### config.mk
export PLATFORM = ihp-sg13g2
export DESIGN_NAME = mips_run_controller
export DESIGN_NICKNAME = d
export VERILOG_FILES = /design/src/rtl/mips_ctrl_pkg.sv /design/src/rtl/pm_loader.sv /design/src/rtl/mips_run_controller.sv
export SDC_FILE = /design/constraint.sdc
export NUM_CORES = 1
export LEC_CHECK = 0
export ABC_CLOCK_PERIOD_IN_PS = 4550
export BUFFER_PORTS_ARGS = -buffer_cell sg13g2_buf_2
export CAP_MARGIN = 0
export CORE_MARGIN = 20
export CORE_UTILIZATION = 58
export DETAILED_ROUTE_END_ITERATION = 12
export PLACE_DENSITY = 0.87
export SLEW_MARGIN = 20
export SYNTH_ARGS = -nofsm -noshare
export SYNTH_HDL_FRONTEND = slang
export SYNTH_SLANG_ARGS = --single-unit
### constraint.sdc
create_clock -name CLK -period 4.55 [get_ports CLK]
set_clock_uncertainty 0.15 [all_clocks]
set_input_delay 0.6825 -clock CLK [delete_from_list [all_inputs] [get_ports CLK]]
set_output_delay 0.6825 -clock CLK [all_outputs]
set_load 0.005 [all_outputs]
### src/rtl/mips_ctrl_pkg.sv
// Shared state encoding, command codes and header clamp for the MIPS run controller.
package mips_ctrl_pkg;

  localparam logic [2:0] S_IDLE      = 3'd0;
  localparam logic [2:0] S_HDR       = 3'd1;
  localparam logic [2:0] S_LOAD      = 3'd2;
  localparam logic [2:0] S_RUN       = 3'd3;
  localparam logic [2:0] S_STEP_WAIT = 3'd4;
  localparam logic [2:0] S_STEP_EXEC = 3'd5;
  localparam logic [2:0] S_DUMP      = 3'd6;
  localparam logic [2:0] S_DONE      = 3'd7;

  typedef enum logic [2:0] {
    ST_IDLE      = S_IDLE,
    ST_HDR       = S_HDR,
    ST_LOAD      = S_LOAD,
    ST_RUN       = S_RUN,
    ST_STEP_WAIT = S_STEP_WAIT,
    ST_STEP_EXEC = S_STEP_EXEC,
    ST_DUMP      = S_DUMP,
    ST_DONE      = S_DONE
  } state_t;

  localparam logic [1:0] CMD_LOAD  = 2'b00;
  localparam logic [1:0] CMD_RUN   = 2'b01;
  localparam logic [1:0] CMD_STEP  = 2'b10;
  localparam logic [1:0] CMD_ABORT = 2'b11;

  // A zero or oversized word count means "fill the whole program memory".
  function automatic int unsigned clamp_count(input logic [31:0] hdr, input int unsigned depth);
    if (hdr == 32'd0 || hdr > depth) return depth;
    return hdr;
  endfunction

endpackage

### src/rtl/pm_loader.sv
// Drains header + program words from a FWFT FIFO into program memory.
// Pop-to-write latency 1 cycle; an empty FIFO stalls the load with no write.
module pm_loader
  import mips_ctrl_pkg::*;
#(
  parameter int PM_DEPTH = 32,
  parameter int ADDR_W   = 5,
  parameter int DATA_W   = 32
) (
  input  logic              CLK,
  input  logic              RESET,
  input  logic              in_hdr,
  input  logic              in_load,
  input  logic              fifo_empty,
  input  logic [DATA_W-1:0] fifo_data,
  output logic              fifo_rd,
  output logic              hdr_done,
  output logic              load_done,
  output logic              pm_wr,
  output logic [ADDR_W-1:0] pm_addr,
  output logic [DATA_W-1:0] pm_data
);

  logic [ADDR_W-1:0] wr_ptr;
  logic [ADDR_W-1:0] last_idx;

  assign fifo_rd   = (in_hdr || in_load) && !fifo_empty;
  assign hdr_done  = in_hdr && !fifo_empty;
  assign load_done = in_load && !fifo_empty && (wr_ptr == last_idx);

  always_ff @(posedge CLK or posedge RESET) begin
    if (RESET) begin
      wr_ptr   <= '0;
      last_idx <= '0;
      pm_wr    <= 1'b0;
      pm_addr  <= '0;
      pm_data  <= '0;
    end else begin
      pm_wr <= 1'b0;
      if (hdr_done) begin
        wr_ptr   <= '0;
        last_idx <= ADDR_W'(clamp_count(32'(fifo_data), PM_DEPTH) - 1);
      end else if (in_load && !fifo_empty) begin
        pm_wr   <= 1'b1;
        pm_addr <= wr_ptr;
        pm_data <= fifo_data;
        wr_ptr  <= wr_ptr + 1'b1;
      end
    end
  end

endmodule

### src/rtl/mips_run_controller.sv
// Load/run/step/dump sequencer for the MIPS core; core runs under a registered clock enable.
// Commands accepted only when O_CMD_READY; RUN_CYCLE_LIMIT_EN adds a MAX_CYCLES run watchdog.
module mips_run_controller
  import mips_ctrl_pkg::*;
#(
  parameter int PM_DEPTH   = 32,
  parameter int ADDR_W     = 5,
  parameter int DATA_W     = 32,
  parameter int MAX_CYCLES = 4096
) (
  input  logic              CLK,
  input  logic              RESET,
  input  logic              I_FIFO_EMPTY,
  input  logic [DATA_W-1:0] I_FIFO_DATA,
  output logic              O_FIFO_RD,
  input  logic              I_CMD_VALID,
  input  logic [1:0]        I_CMD,
  output logic              O_CMD_READY,
  output logic              O_PM_WR,
  output logic [ADDR_W-1:0] O_PM_ADDR,
  output logic [DATA_W-1:0] O_PM_DATA,
  output logic              O_MIPS_EN,
  input  logic              I_MIPS_FINISHED,
  output logic              O_DUMP_REQ,
  input  logic              I_DUMP_DONE,
  output logic [2:0]        O_STATE,
  output logic [31:0]       O_CYCLES,
  output logic              O_TIMEOUT
);

`ifdef RUN_CYCLE_LIMIT_EN
  localparam bit WD_EN = 1'b1;
`else
  localparam bit WD_EN = 1'b0;
`endif
  localparam logic [31:0] WD_LAST = 32'(MAX_CYCLES - 1);

  state_t state;
  logic   loaded;
  logic   step_mode;
  logic   fin_seen;
  logic   out_of_reset;
  logic   hdr_done;
  logic   load_done;
  logic   cmd_acc;
  logic   wd_hit;

  // READY stays low for the first cycle after reset so every output is 0 while in reset.
  assign O_CMD_READY = out_of_reset && (state == ST_IDLE || state == ST_STEP_WAIT);
  assign cmd_acc     = I_CMD_VALID && O_CMD_READY;
  assign O_STATE     = state;
  assign wd_hit      = WD_EN && (state == ST_RUN) && (O_CYCLES >= WD_LAST);

  pm_loader #(
    .PM_DEPTH (PM_DEPTH),
    .ADDR_W   (ADDR_W),
    .DATA_W   (DATA_W)
  ) u_pm_loader (
    .CLK        (CLK),
    .RESET      (RESET),
    .in_hdr     (state == ST_HDR),
    .in_load    (state == ST_LOAD),
    .fifo_empty (I_FIFO_EMPTY),
    .fifo_data  (I_FIFO_DATA),
    .fifo_rd    (O_FIFO_RD),
    .hdr_done   (hdr_done),
    .load_done  (load_done),
    .pm_wr      (O_PM_WR),
    .pm_addr    (O_PM_ADDR),
    .pm_data    (O_PM_DATA)
  );

  always_ff @(posedge CLK or posedge RESET) begin
    if (RESET) begin
      state        <= ST_IDLE;
      loaded       <= 1'b0;
      step_mode    <= 1'b0;
      fin_seen     <= 1'b0;
      out_of_reset <= 1'b0;
      O_MIPS_EN    <= 1'b0;
      O_DUMP_REQ   <= 1'b0;
      O_CYCLES     <= '0;
      O_TIMEOUT    <= 1'b0;
    end else begin
      out_of_reset <= 1'b1;
      O_DUMP_REQ   <= 1'b0;
      if (O_MIPS_EN && O_CYCLES != '1)
        O_CYCLES <= O_CYCLES + 32'd1;

      unique case (state)
        ST_IDLE: begin
          if (cmd_acc) begin
            case (I_CMD)
              CMD_LOAD: begin
                state  <= ST_HDR;
                loaded <= 1'b0;
              end
              CMD_RUN: if (loaded) begin
                state     <= ST_RUN;
                step_mode <= 1'b0;
                fin_seen  <= 1'b0;
                O_MIPS_EN <= 1'b1;
              end
              CMD_STEP: if (loaded) begin
                state     <= ST_STEP_EXEC;
                step_mode <= 1'b1;
                fin_seen  <= 1'b0;
                O_MIPS_EN <= 1'b1;
              end
              default: ;
            endcase
          end
        end

        ST_HDR: begin
          O_CYCLES  <= '0;
          O_TIMEOUT <= 1'b0;
          if (hdr_done) state <= ST_LOAD;
        end

        ST_LOAD: begin
          if (load_done) begin
            state  <= ST_IDLE;
            loaded <= 1'b1;
          end
        end

        ST_RUN: begin
          if (I_MIPS_FINISHED || wd_hit) begin
            O_MIPS_EN  <= 1'b0;
            O_DUMP_REQ <= 1'b1;
            fin_seen   <= I_MIPS_FINISHED;
            state      <= ST_DUMP;
            if (wd_hit) O_TIMEOUT <= 1'b1;
          end
        end

        ST_STEP_EXEC: begin
          O_MIPS_EN  <= 1'b0;
          O_DUMP_REQ <= 1'b1;
          state      <= ST_DUMP;
          if (I_MIPS_FINISHED) fin_seen <= 1'b1;
        end

        ST_DUMP: begin
          if (I_MIPS_FINISHED) fin_seen <= 1'b1;
          if (I_DUMP_DONE)
            state <= (step_mode && !fin_seen && !I_MIPS_FINISHED) ? ST_STEP_WAIT : ST_DONE;
        end

        ST_STEP_WAIT: begin
          if (cmd_acc) begin
            if (I_CMD == CMD_STEP) begin
              state     <= ST_STEP_EXEC;
              O_MIPS_EN <= 1'b1;
            end else if (I_CMD == CMD_ABORT) begin
              state <= ST_IDLE;
            end
          end
        end

        ST_DONE: begin
          state  <= ST_IDLE;
          loaded <= 1'b0;
        end
      endcase
    end
  end

endmodule
Yosys cells after proc, flatten, opt, wreduce, memory -nomap -nowiden
Index checks and enable logic that the tools add are counted.
- register bits after elaboration: 89
- input port bits: 40
- output and inout port bits: 78
- logic and storage cells: 122
- add/subtract/negate cells: 3
- $lt $le $gt $ge: 1
- eq/ne operators: 29
- mux-type cells: 42
- bitwise logic cells: 1
- reduce and logical (&&, ||, !) cells: 33
- operator list (kind ; number):
    $mux W32 ; 2
    $add A32 B1 Y32 const B ; 1
    $gt A32 B6 Y1 const B ; 1
    $logic_not A32 Y1 ; 1
    $ne A32 B32 Y1 const B ; 1
    $mux W3 ; 10
    $pmux W3 S8 ; 1
    $mux W5 ; 4
    $ne A2 B2 Y1 const B ; 10
    $mux W1 ; 18
    $eq A3 B3 Y1 const B ; 4
    $reduce_and A10 Y1 ; 1
    $reduce_and A5 Y1 ; 2
    $logic_and A1 B1 Y1 ; 9
    $pmux W3 S3 ; 1
    $reduce_and A7 Y1 ; 1
    $eq A3 B2 Y1 const B ; 2
    $ne A2 B1 Y1 const B ; 3
    $ne A3 B3 Y1 const B ; 2
    $pmux W1 S2 ; 3
    $reduce_bool A2 Y1 ; 3
    $reduce_bool A3 Y1 ; 2
    $add A5 B1 Y5 const B ; 1
    $eq A5 B5 Y1 ; 1
    19 further kinds ; 25

Longest topological paths before layout
Gate-level depths: netlist of the first run.
- word-level depth: 7
- gate-level depth with buffers: 9

By module
From an unflattened synthesis of the first run, not the netlist that was laid out.
- cell total of the unflattened synthesis: 477
- area total of the unflattened synthesis: 8436.7 µm²
- modules (own cells, without submodules) (module ; times used ; cells each ; area an instance (µm²)):
    mips_run_controller ; 1 ; 306 ; 4514.2
    pm_loader ; 1 ; 171 ; 3922.5

Worst setup path before layout of the first run
OpenSTA, ideal clock, no wires.
- kind: in2out
- start point: input port I_FIFO_EMPTY
- end point: output port O_FIFO_RD
- arrival time: 1.130 ns
- data required time: 3.717 ns
- path slack: 2.587 ns
- stages on the path: 4
- path buffers: 2
- cell sequence: nand3b_1 -> buf_2 -> buf_1 -> o21ai_1
- cells in the longest elaborated chain, start to end: 2
- ends and longest elaborated chain (element ; RTL line ; text):
    from (decl) ; mips_run_controller.sv:13 ; input logic I_FIFO_EMPTY,
    $logic_not A1 Y1 ; pm_loader.sv:27 ; assign fifo_rd = (in_hdr || in_load) && !fifo_empty;
    $logic_and A1 B1 Y1 ; pm_loader.sv:27 ;
    to (decl) ; mips_run_controller.sv:15 ; output logic O_FIFO_RD,
Every way passes these cells.

Final worst setup path of the first run
- start point: register state[2], in the netlist O_STATE[2]
- end point: output port O_FIFO_RD
- cells in the longest elaborated chain, start to end: 3
- elaborated cells between the ends (all ways): 4
- ends and longest elaborated chain (element ; RTL line ; text):
    from (decl) ; mips_run_controller.sv:38 ; state_t state;
    from (signal assigned) ; mips_run_controller.sv:148 ; state <= (step_mode && !fin_seen && !I_MIPS_FINISHED) ? ST_STEP_WAIT : ST_DONE;
    $eq A3 B1 Y1 or $eq A3 B2 Y1 (tied branches) ; mips_run_controller.sv:61, mips_run_controller.sv:62 ;
    $logic_or A1 B1 Y1 (*) ; pm_loader.sv:27 ;
    $logic_and A1 B1 Y1 (*) ; pm_loader.sv:27 ;
Every way passes the cells marked *; elsewhere a longest branch is shown, timed or not.

==> results of run 1 <==
## worst paths after layout
check	to	cells past startpoint	startpoint
setup / recovery	O_FIFO_RD	4	O_STATE[2]
hold / removal	u_pm_loader.pm_addr[0]	2	u_pm_loader.pm_addr[0]
setup reg to reg	u_pm_loader.wr_ptr[4]	8	O_STATE[2]
hold reg to reg	u_pm_loader.pm_addr[0]	2	u_pm_loader.pm_addr[0]
max in group asynchronous	u_pm_loader.pm_addr[4]	6	RESET
min in group asynchronous	O_CYCLES[16]	2	RESET
## routing by layer
| metal | global-route usage | vias to the layer above | wire (um) |
|---|---|---|---|
| Metal1 | - | 1926 | - |
| Metal2 | 0.226 | 1756 | 8230 |
| Metal3 | 0.140 | 120 | 7560 |
| Metal4 | 0.000357 | 2 | 716 |
| Metal5 | 0 | - | 3 |
## power groups by stage
stage               sequential [uW]  clock [uW]  combinational, uW
global placement               1470           0                572
global route                   1480         503                650
CTS                            1460         476                596
finish                         1460         467                594
detailed placement             1470           0                597
floorplan                      1450           0                347
## cell families (layout without fill, tap and decap cells)
kind of cell | after synthesis | in the layout | share of synthesized area
flip-flops | 89 | 89 | 0.534
XOR/XNOR | 17 | 17 | 0.0302
multiplexers | 40 | 40 | 0.0889
AND/OR/NAND/NOR | 175 | 175 | 0.209
other | 2 | 2 | 0.00178
AO/OA/AOI/OAI | 78 | 78 | 0.0907
buffers and inverters | 43 | 188 | 0.0447
## synthesized netlist by cell type (all sizes together)
cell type,instances,area (sq um)
a21o,2,25.4
a21oi,34,308
a221oi,4,58.1
a22oi,2,21.7
and2,11,99.8
and3,5,63.5
and4,7,102
buf,30,294
dfrbpq,89,4360
inv,13,70.8
mux2,40,726
nand2,25,181
nand2b,4,36.3
nand3,16,145
nand3b,5,63.5
nand4,18,196
nor2,33,240
nor2b,9,81.6
nor3,11,99.8
nor4,13,174
o21ai,36,327
or2,2,18.1
or3,14,178
or4,2,29.0
tiehi,1,7.26
tielo,1,7.26
xnor2,8,116
xor2,9,131
## cell type report
class | count | area, sq um
multi-input combinational | 310 | 3420
timing repair buffer | 151 | 1310
inverter | 13 | 70.8
clock inverter | 7 | 38.1
clock buffer | 17 | 392
tie | 2 | 14.5
sequential | 89 | 4360
fill | 596 | 3790
## state kept, by name, summed over array words and instances (netlist names)
register and count:
O_DUMP_REQ 1, out_of_reset 1, O_CYCLES 32, loaded 1, u_pm_loader.pm_wr 1, u_pm_loader.wr_ptr 5, u_pm_loader.pm_data 32, fin_seen 1
O_STATE 3, step_mode 1, u_pm_loader.pm_addr 5, u_pm_loader.last_idx 5, O_MIPS_EN 1
## worst max-delay path, cell delays in order, from the launching register on
cell and delay [ns]:
sg13g2_dfrbpq_1 0.24, sg13g2_nor2_1 0.23, sg13g2_nand3b_1 0.22, sg13g2_o21ai_1 0.11, sg13g2_buf_2 0.12
## through the flow
stage | util | cell area (sq um) | instances | power, uW | hold slack (ns)
2_1_floorplan | - | 8160 | 444 | 1800 | 0.129
3_3_place_gp | 0.685 | 9170 | 565 | 2040 | 0.146
3_5_place_dp | 0.685 | 9170 | 565 | 2070 | 0.150
4_1_cts | 0.717 | 9600 | 589 | 2540 | 0.160
5_1_grt | 0.717 | 9600 | 589 | 2630 | 0.171
6_report | 0.717 | 9600 | 589 | 2520 | 0.156
==> flow_summary.rst, run 1 <==
.. list-table::
   :header-rows: 1

   * - Metric
     - Value
   * - Status
     - finished with violations
   * - Violated checks
     - fanout limit
   * - Clock Latency Late Sink
     - approximately 0.34 ns
   * - Arrival time at the worst endpoint
     - around 1.3 ns
   * - Post-layout nets
     - approximately 620
   * - Drt total wl
     - 16500 um
   * - Area delta synth->final
     - 17.7%
   * - Sequential group share of total power
     - 0.579
   * - Actual transition at the worst max-transition pin
     - between 0.3 and 0.4 ns
   * - Via count of the first global-routing pass
     - between 3000 and 4000
   * - Global-route wire length before repair
     - 25900 um
   * - Most common cell after layout, fill and taps aside
     - sg13g2_buf_2
   * - Antenna diodes
     - 0
   * - Post-route DRC
     - 0
   * - Hold violation count in the final report
     - 0
   * - Post-synthesis instance area
     - approximately 0.0082 sq mm
   * - Post-synthesis cell count
     - between 400 and 500
   * - Number of warnings issued by yosys
     - 1
   * - Total negative slack
     - 0 ns
   * - Class of the most critical hold timing path
     - register to register
   * - Total congestion overflow after global routing
     - 0
   * - Setup slack after placement
     - roughly 2.3 ns
   * - Final worst path period need
     - approximately 2.1 ns
   * - Cell area power density
     - 263 mW/mm^2
   * - Largest net degree at the start of global routing
     - 17
   * - Fraction of power spent switching nets
     - 0.232
   * - Distinct cell type count of the synthesized netlist
     - 32
   * - Highest fanout seen on the critical path
     - 8
   * - Reg-to-reg setup timing slack
     - ~2.6 ns
   * - Share of total power in combinational logic
     - 0.236
   * - Critical Path End Type
     - primary output
   * - Die Span X
     - around 160 um
   * - Average footprint of a synthesized cell
     - between 15 and 20 sq um
   * - Post-Syn Nets
     - roughly 480
   * - Count of state elements after synthesis
     - 89
   * - Number of well taps
     - 0
   * - PnR worst setup slack
     - 2.47 ns
   * - Number of instances resized during post-cts repair
     - 0
   * - DR pass1 iterations
     - 4
   * - Setup crit start kind
     - register
   * - Placed wire-length estimate after detailed placement
     - about 13000 um
   * - Cts bufs inserted
     - 17
   * - Average vias per placed instance
     - 6.46
   * - Cell row count
     - 30
   * - Critical path type
     - register to primary output
   * - Clock Root Buffer
     - sg13g2_buf_4
   * - Max clock buf depth
     - 2
   * - Number of maximum-capacitance violations
     - 0
   * - Cell-internal power
     - around 1900 uW
   * - Overall routing resource usage
     - 0.0890
   * - Starting DRT DRC Count
     - approximately 140
   * - Routed via count
     - 3804
   * - Number of antenna violations at the first check in global routing
     - 0
   * - Number of pins exceeding their max-slew limit in the final report
     - 0
   * - Relative contribution of the clock network to total power
     - 0.185
   * - Antenna-violating nets left
     - 0
   * - Leading cell types in the layout, fill and taps excluded
     - sg13g2_buf_2, sg13g2_dfrbpq_1, sg13g2_mux2_1, sg13g2_o21ai_1, sg13g2_buf_1
   * - CTS H-tree lvls
     - 4
   * - Required time of the critical path
     - ~3.7 ns
   * - Starting density of the core
     - 0.609
   * - Vertical die dimension
     - 159 um
   * - Count of port buffers added during placement
     - ~120
   * - Number of sinks handled by clock tree synthesis
     - 89
   * - Leakage power of the design
     - 0.301 uW
   * - Final estimated routing congestion in global placement
     - around 0.62
   * - Number of max-fanout violations in the final report
     - 1
   * - Number of setup buffers added after CTS
     - 0
   * - Worst vdd ir
     - between 3 and 4 mV
   * - Sequential share of the synthesized area
     - 0.534
   * - Top Ports
     - ~120
   * - Final worst-path cycle share
     - 0.457
   * - Share of post-route cells with drive strength above 1
     - 0.231
   * - Clk pin slew, worst setup/hold paths
     - roughly 0.030 ns
   * - Die area
     - about 0.025 sq mm
   * - F_max
     - 480 MHz
   * - CTS Hold Buffers Added
     - 0
   * - CTS tree
     - done
   * - Net load switching power
     - between 500 and 600 uW
   * - Worst slew margin relative to its limit
     - 0.848
   * - RSZ-0062 raised after global routing
     - false
   * - Total core area
     - between 0.01 and 0.015 sq mm
   * - Routed length per instance
     - about 28 um
   * - Final-report setup violation count
     - 0
Power figures use the tool's default switching activity.
==> run 2: changes to the inputs <==
ABC_CLOCK_PERIOD_IN_PS = 2180   (was 4550)
CORE_UTILIZATION = 54   (was 58)
PLACE_DENSITY = 0.82   (was 0.87)
clock period = 2.18 ns   (was 4.55 ns; I/O delays follow)
==> run 2 against run 1 <==
Net effect:
- the run still ends with fanout limit unresolved
- die area grew 5.5%
- critical path depth increased by 3
- core utilization shrank 4.5 points
- non-clock buffer count increased by 5
- flip-flop and latch count did not move
- first-iteration DRC count increased by 90%
- largest cell class unchanged
- combinational power rose by 110%
- worst hold slack got worse by 0.11 ns
- final area increased by 0.42%
- via count rose by 0.11%
- global-route usage fell by 0.27 points
- register-to-register slack got worse by 2.3 ns
==> flow_summary.rst, run 2 (synthesis results as in run 1) <==
.. list-table::
   :header-rows: 1

   * - Metric
     - Value
   * - Die area
     - 0.0265 sq mm (+5.5%)
   * - Critical path type
     - register to register
   * - RSZ-0062 raised after global routing
     - false
   * - Length of routed Metal4 wiring
     - 511 um (-29%)
   * - Cell area power density
     - 544 mW/mm^2 (+110%)
   * - Top Ports
     - 118 (unchanged)
   * - Area delta synth->final
     - 18.2%
   * - Cell-internal power
     - 4050 uW (+110%)
   * - Violated checks
     - fanout limit
   * - Clock Root Buffer
     - sg13g2_buf_4
   * - Highest fanout seen on the critical path
     - 8 (unchanged)
   * - Post-route DRC
     - 0 (unchanged)
   * - Clk pin slew, worst setup/hold paths
     - 0.04 ns (about the same)
   * - Number of maximum-capacitance violations
     - 0 (unchanged)
   * - Area taken by flip-flops and latches
     - 0.00436 sq mm (unchanged)
   * - Number of pins exceeding their max-slew limit in the final report
     - 0 (unchanged)
   * - CTS tree
     - done
   * - Final worst-path cycle share
     - 0.869
   * - Largest net degree at the start of global routing
     - 17 (unchanged)
   * - Relative contribution of the clock network to total power
     - 0.186 (about the same)
   * - Routed length per instance
     - 27.7 um (-0.99%)
   * - Clock Latency Late Sink
     - 0.33 ns (about the same)
   * - Post-route core utilization
     - 0.672 (-0.0448)
   * - Die Span X
     - 163 um (+2.7%)
   * - Routed length on Metal2
     - 8330 um (+1.2%)
   * - Highest-delay cell along the critical path
     - sg13g2_o21ai_1
   * - Global-route wire length before repair
     - 25900 um (about the same)
   * - Vertical die dimension
     - 163 um (+2.7%)
   * - Leading cell types in the layout, fill and taps excluded
     - sg13g2_buf_2, sg13g2_dfrbpq_1, sg13g2_mux2_1, sg13g2_buf_1, sg13g2_o21ai_1
   * - Sequential group share of total power
     - 0.580 (about the same)
   * - Count of port buffers added during placement
     - 116 (unchanged)
   * - Routed length on Metal3
     - 7640 um (+1.1%)
   * - Placed wire-length estimate after detailed placement
     - 13000 um (about the same)
   * - Total negative slack
     - 0 ns (unchanged)
   * - Status
     - finished with violations
   * - Starting density of the core
     - 0.569 (-0.0405)
   * - Leakage power of the design
     - 0.352 uW (+17%)
   * - Total core area
     - 0.0143 sq mm (+7.1%)
   * - Worst slew margin relative to its limit
     - 0.856 (+0.00809)
   * - Antenna-violating nets left
     - 0 (unchanged)
   * - Overall routing resource usage
     - 0.0863 (-0.00267)
   * - Share of post-route cells with drive strength above 1
     - 0.232 (+0.00142)
   * - Multi-input logic area
     - 0.00342 sq mm (unchanged)
   * - Average vias per placed instance
     - 6.41 (-0.74%)
   * - Number of antenna violations at the first check in global routing
     - 0 (unchanged)
   * - Number of instances resized during post-cts repair
     - 0 (unchanged)
   * - Setup crit start kind
     - register
   * - Antenna diodes
     - 0 (unchanged)
   * - CTS Hold Buffers Added
     - 0 (unchanged)
   * - Number of sinks handled by clock tree synthesis
     - 89 (unchanged)
   * - Final Hold Slack
     - 0.0444 ns (-0.112 ns)
   * - Most common cell after layout, fill and taps aside
     - sg13g2_buf_2
   * - Via count of the first global-routing pass
     - 3944 (+2.9%)
   * - Total cell area at the placement stage
     - 0.00921 sq mm (+0.44%)
   * - Routed via count
     - 3808 (+0.11%)
   * - Max clock buf depth
     - 2 (unchanged)
   * - DR pass1 iterations
     - 4 (unchanged)
   * - Cell row count
     - 31 (+3.3%)
   * - Share of total power in combinational logic
     - 0.235 (about the same)
   * - Post-route cell area
     - 0.00964 sq mm (+0.42%)
   * - Starting DRT DRC Count
     - 272 (+90%)
   * - Arrival time at the worst endpoint
     - 1.95 ns (+0.70 ns)
   * - Critical Path End Type
     - register
   * - CTS H-tree lvls
     - 4 (unchanged)
   * - Crit-path cells
     - and4_1 -> nand4_1 -> o21ai_1 -> buf_1 -> buf_1 -> o21ai_1 -> a21oi_1
   * - Worst vdd ir
     - 8.94 mV (+170%)
   * - Delay of the slowest critical-path stage
     - 0.31 ns (+0.07 ns)
   * - Number of setup buffers added after CTS
     - 0 (unchanged)
   * - Final estimated routing congestion in global placement
     - 0.603 (-2.0%)
   * - Class of the most critical hold timing path
     - input port to register
   * - Final worst path period need
     - 1.89 ns
   * - Total congestion overflow after global routing
     - 0 (unchanged)
   * - Number of well taps
     - 0 (unchanged)
   * - Post-layout nets
     - 629 (+0.80%)
   * - Hold violation count in the final report
     - 0 (unchanged)
   * - Drt total wl
     - 16500 um (-0.15%)
   * - Total of fill cells in the finished design
     - 685 (+15%)
   * - Registers with the most flip-flops
     - O_CYCLES: 32 flops, u_pm_loader.pm_data: 32 flops
   * - Net load switching power
     - 1200 uW (+100%)
   * - Number of max-fanout violations in the final report
     - 1 (unchanged)
   * - Actual transition at the worst max-transition pin
     - 0.360 ns (-0.0203 ns)
   * - Cts bufs inserted
     - 17 (unchanged)
   * - Required time of the critical path
     - 2.24 ns (-1.48 ns)
   * - Final-report setup violation count
     - 0 (unchanged)
   * - F_max
     - around 530 MHz
   * - Fraction of power spent switching nets
     - 0.228 (-0.00354)
[run 2: changes by cell type in the layout (fill, tap and decap cells not counted), sizes merged]
| cell | change |
|---|---|
| buf | +5 |
[run 2: final timing paths]
kind,start,end,slack [ns],cells past startpoint
max in group asynchronous,RESET,u_pm_loader.pm_data[10],1.24,4
min in group asynchronous,RESET,u_pm_loader.pm_data[17],0.10,2
max reg2reg,O_CYCLES[28],O_CYCLES[12],0.29,7
min reg2reg,u_pm_loader.pm_addr[0],u_pm_loader.pm_addr[0],0.16,2
max,O_CYCLES[28],O_CYCLES[12],0.29,7
min,I_FIFO_DATA[29],u_pm_loader.pm_data[29],0.04,2
[run 2: critical path: cells and delay by family, from the launching register on]
family	cells	cell delay [ns]
AND/OR/NAND/NOR	2	0.51
AO/OA/AOI/OAI	3	0.50
buffers and inverters	2	0.36
flip-flops	1	0.25
[run 2: metrics by stage]
step | total power, uW | cells | setup slack [ns]
2_1_floorplan | 3750 | 444 | 0.707
3_3_place_gp | 4270 | 570 | 0.484
3_5_place_dp | 4300 | 570 | 0.342
4_1_cts | 5290 | 594 | 0.332
5_1_grt | 5490 | 594 | 0.104
6_report | 5240 | 594 | 0.287
[run 2: power by group through the flow]
stage               clock network, uW  registers, uW  logic [uW]
finish                            973           3040        1230
CTS                               996           3040        1250
floorplan                           0           3020         725
global placement                    0           3060        1210
detailed placement                  0           3060        1250
global route                     1050           3080        1370
[run 2: cell type report]
class,count,share of cell area
clock buffer,17,0.0406
clock inverter,7,0.00395
inverter,13,0.00753
multi-input combinational,310,0.355
sequential,89,0.452
tie,2,0.00151
timing repair buffer,156,0.139
[run 2: layer usage]
metal,up-vias,global-route usage,share of wire
Metal1,1941,-,-
Metal2,1769,0.217,0.51
Metal3,98,0.136,0.46
Metal4,0,0.00207,0.031
Metal5,-,0,0
==> run 3: changes to the inputs <==
CORE_UTILIZATION = 55   (was 54)
CTS_BUF_LIST = sg13g2_buf_8   (was not set)
GPL_ROUTABILITY_DRIVEN = 1   (was not set)
PLACE_DENSITY = 0.83   (was 0.82)
==> run 3 against run 2 <==
Net effect:
- core utilization increased by 0.70 points
- power increased by 0.60%
- critical endpoint is now O_CYCLES[19]
- the run still ends with fanout limit unresolved
- largest power group unchanged
- worst hold slack improved by 0.098 ns
- global-route usage decreased by 0.13 points
- final cell count increased by 0.34%
- non-clock buffer count increased by 2
- highest routed layer unchanged
==> flow_summary.rst, run 3 (synthesis results as in run 1) <==
.. list-table::
   :header-rows: 1

   * - Metric
     - Value
   * - Status
     - finished with violations
   * - Violated checks
     - fanout limit
   * - Routed length per instance
     - 27.5 um (-0.78%)
   * - Worst slew margin relative to its limit
     - 0.853 (-0.00368)
   * - RSZ-0062 raised after global routing
     - false
   * - Total core area
     - 0.0142 sq mm (-0.78%)
   * - Number of max-fanout violations in the final report
     - 1 (unchanged)
   * - Clock Latency Late Sink
     - 0.23 ns (-0.10 ns)
   * - End of the worst hold path
     - u_pm_loader.last_idx[0]
   * - Starting DRT DRC Count
     - 177 (-35%)
   * - Startpoint of the lowest-slack register-to-register path
     - O_CYCLES[11]
   * - Final worst-path cycle share
     - 0.847 (-0.0215)
   * - Clk pin slew, worst setup/hold paths
     - 0.03 ns (about the same)
   * - Hold Path Origin
     - I_FIFO_DATA[0]
   * - Critical Path End Type
     - register
   * - Final estimated routing congestion in global placement
     - 0.583 (-3.3%)
   * - Max clock buf depth
     - 2 (unchanged)
   * - Highest fanout seen on the critical path
     - 8 (unchanged)
   * - Overall routing resource usage
     - 0.0850 (-0.00132)
   * - Critical path type
     - register to register
   * - Post-route DRC
     - 0 (unchanged)
   * - Worst vdd ir
     - 18.7 mV (+110%)
   * - Actual transition at the worst max-transition pin
     - 0.369 ns (+0.00922 ns)
   * - Largest net degree at the start of global routing
     - 17 (unchanged)
   * - Final-report setup violation count
     - 0 (unchanged)
   * - Post-layout nets
     - 631 (+0.32%)
   * - Number of well taps
     - 0 (unchanged)
   * - Hold violation count in the final report
     - 0 (unchanged)
   * - CTS tree
     - done
   * - Top Ports
     - 118 (unchanged)
   * - Total negative slack
     - 0 ns (unchanged)
   * - Cell row count
     - 31 (unchanged)
   * - Via count of the first global-routing pass
     - 3889 (-1.4%)
   * - End of the worst register-to-register path
     - O_CYCLES[19]
   * - Required time of the critical path
     - 2.12 ns (-0.12 ns)
   * - Class of the most critical hold timing path
     - input port to register
   * - Final Hold Slack
     - 0.142 ns (+0.0977 ns)
   * - Leading cell types in the layout, fill and taps excluded
     - sg13g2_buf_2, sg13g2_dfrbpq_1, sg13g2_buf_1, sg13g2_mux2_1, sg13g2_o21ai_1
   * - Delay of the slowest critical-path stage
     - 0.32 ns (about the same)
   * - CTS H-tree lvls
     - 4 (unchanged)
   * - Number of sinks handled by clock tree synthesis
     - 89 (unchanged)
   * - DR pass1 iterations
     - 4 (unchanged)
   * - F_max
     - 542 MHz (+2.5%)
   * - Number of pins exceeding their max-slew limit in the final report
     - 0 (unchanged)
   * - Worst hold path depth
     - 2 (unchanged)
   * - Final worst path period need
     - 1.85 ns (-0.0468 ns)
   * - Count of port buffers added during placement
     - 116 (unchanged)
   * - Global-route wire length before repair
     - 25500 um (-1.5%)
   * - Length of routed Metal4 wiring
     - 427 um (-16%)
   * - Starting density of the core
     - 0.573 (+0.00450)
   * - Arrival time at the worst endpoint
     - 1.79 ns (-0.16 ns)
   * - Crit-path cells
     - nand4_1 -> or4_1 -> o21ai_1 -> buf_1 -> o21ai_1 -> a21oi_1
   * - CTS Hold Buffers Added
     - 0 (unchanged)
   * - Number of antenna violations at the first check in global routing
     - 0 (unchanged)
   * - Cts bufs inserted
     - 17 (unchanged)
   * - Highest-delay cell along the critical path
     - sg13g2_nand4_1
   * - Area taken by flip-flops and latches
     - 0.00436 sq mm (unchanged)
   * - Antenna-violating nets left
     - 0 (unchanged)
   * - Cell area power density
     - 546 mW/mm^2 (+0.36%)
   * - Die Span X
     - 162 um (-0.69%)
   * - Die area
     - 0.0262 sq mm (-1.4%)
   * - Routed length on Metal2
     - 8270 um (-0.70%)
   * - Antenna diodes
     - 0 (unchanged)
   * - Registers with the most flip-flops
     - O_CYCLES: 32 flops, u_pm_loader.pm_data: 32 flops
   * - Drt total wl
     - 16400 um (-0.45%)
   * - Leakage power of the design
     - 0.349 uW (-0.96%)
   * - Number of instances resized during post-cts repair
     - 0 (unchanged)
   * - Most common cell after layout, fill and taps aside
     - sg13g2_buf_2
   * - Setup crit start kind
     - register
   * - Multi-input logic area
     - 0.00342 sq mm (unchanged)
   * - Area delta synth->final
     - 18.5%
   * - PnR worst setup slack
     - 0.333 ns (+0.0468 ns)
   * - Share of post-route cells with drive strength above 1
     - 0.232 (-0.000780)
   * - Number of maximum-capacitance violations
     - 0 (unchanged)
   * - Clock Root Buffer
     - sg13g2_buf_8
   * - Reg-to-reg setup timing slack
     - 0.33 ns (+0.05 ns)
   * - Placed wire-length estimate after detailed placement
     - 13100 um (+1.0%)
   * - Total congestion overflow after global routing
     - 0 (unchanged)
   * - Crit path top cell by count
     - sg13g2_o21ai_1
   * - Routed length on Metal3
     - 7710 um (+0.89%)
   * - Setup slack after placement
     - 0.373 ns (+0.0313 ns)
   * - Vertical die dimension
     - 162 um (-0.69%)
   * - Number of setup buffers added after CTS
     - 0 (unchanged)
   * - Cell depth of the worst flop-to-flop path
     - 6 (-1)
   * - Average vias per placed instance
     - 6.42 (+0.14%)
   * - Total of fill cells in the finished design
     - 659 (-3.8%)
   * - Routed via count
     - 3826 (+0.47%)
-- run 3: metrics by stage --
step                      utilization  total power, uW  instances  instance area, sq um
final                           0.679             5270        596                  9670
after global placement          0.648             4270        572                  9230
after detailed placement        0.648             4320        572                  9230
after global routing            0.679             5520        596                  9670
after floorplan                     -             3750        444                  8160
after CTS                       0.679             5300        596                  9670
-- run 3: layout make-up --
class / instances / share of cell area
clock inverters: 7 / 0.00394
tie cells: 2 / 0.00150
clock buffers: 17 / 0.0415
inverters: 13 / 0.00751
multi-input cells: 310 / 0.354
flip-flops and latches: 89 / 0.451
repair buffers: 158 / 0.141
-- run 3: per-layer routing --
metal,vias to the layer above,track usage,share of wire
Metal4,0,0.00105,0.026
Metal2,1789,0.209,0.50
Metal3,91,0.139,0.47
Metal5,-,0,0
Metal1,1946,-,-
-- run 3: worst max-delay path, delay by kind of cell, from the launching register on --
kind            cells  cell delay (ns)
buf+inv             1             0.23
simple gates        2             0.59
compound gates      3             0.49
flops               1             0.26
-- run 3: worst max path at each step --
stage / from / to / slack [ns]
after detailed placement: O_CYCLES[12] / O_CYCLES[19] / 0.37
after CTS: O_STATE[2] / O_FIFO_RD / 0.33
final: O_CYCLES[11] / O_CYCLES[19] / 0.33
after floorplan: O_CYCLES[0] / O_CYCLES[28] / 0.71
after global placement: O_CYCLES[11] / O_CYCLES[20] / 0.45
after global routing: O_STATE[2] / O_FIFO_RD / 0.20
-- run 3: report_power, final --
group / switching [uW] / internal, uW
registers: 196 / 2840
clock network: 403 / 577
logic: 609 / 643
total: 1210 / 4060
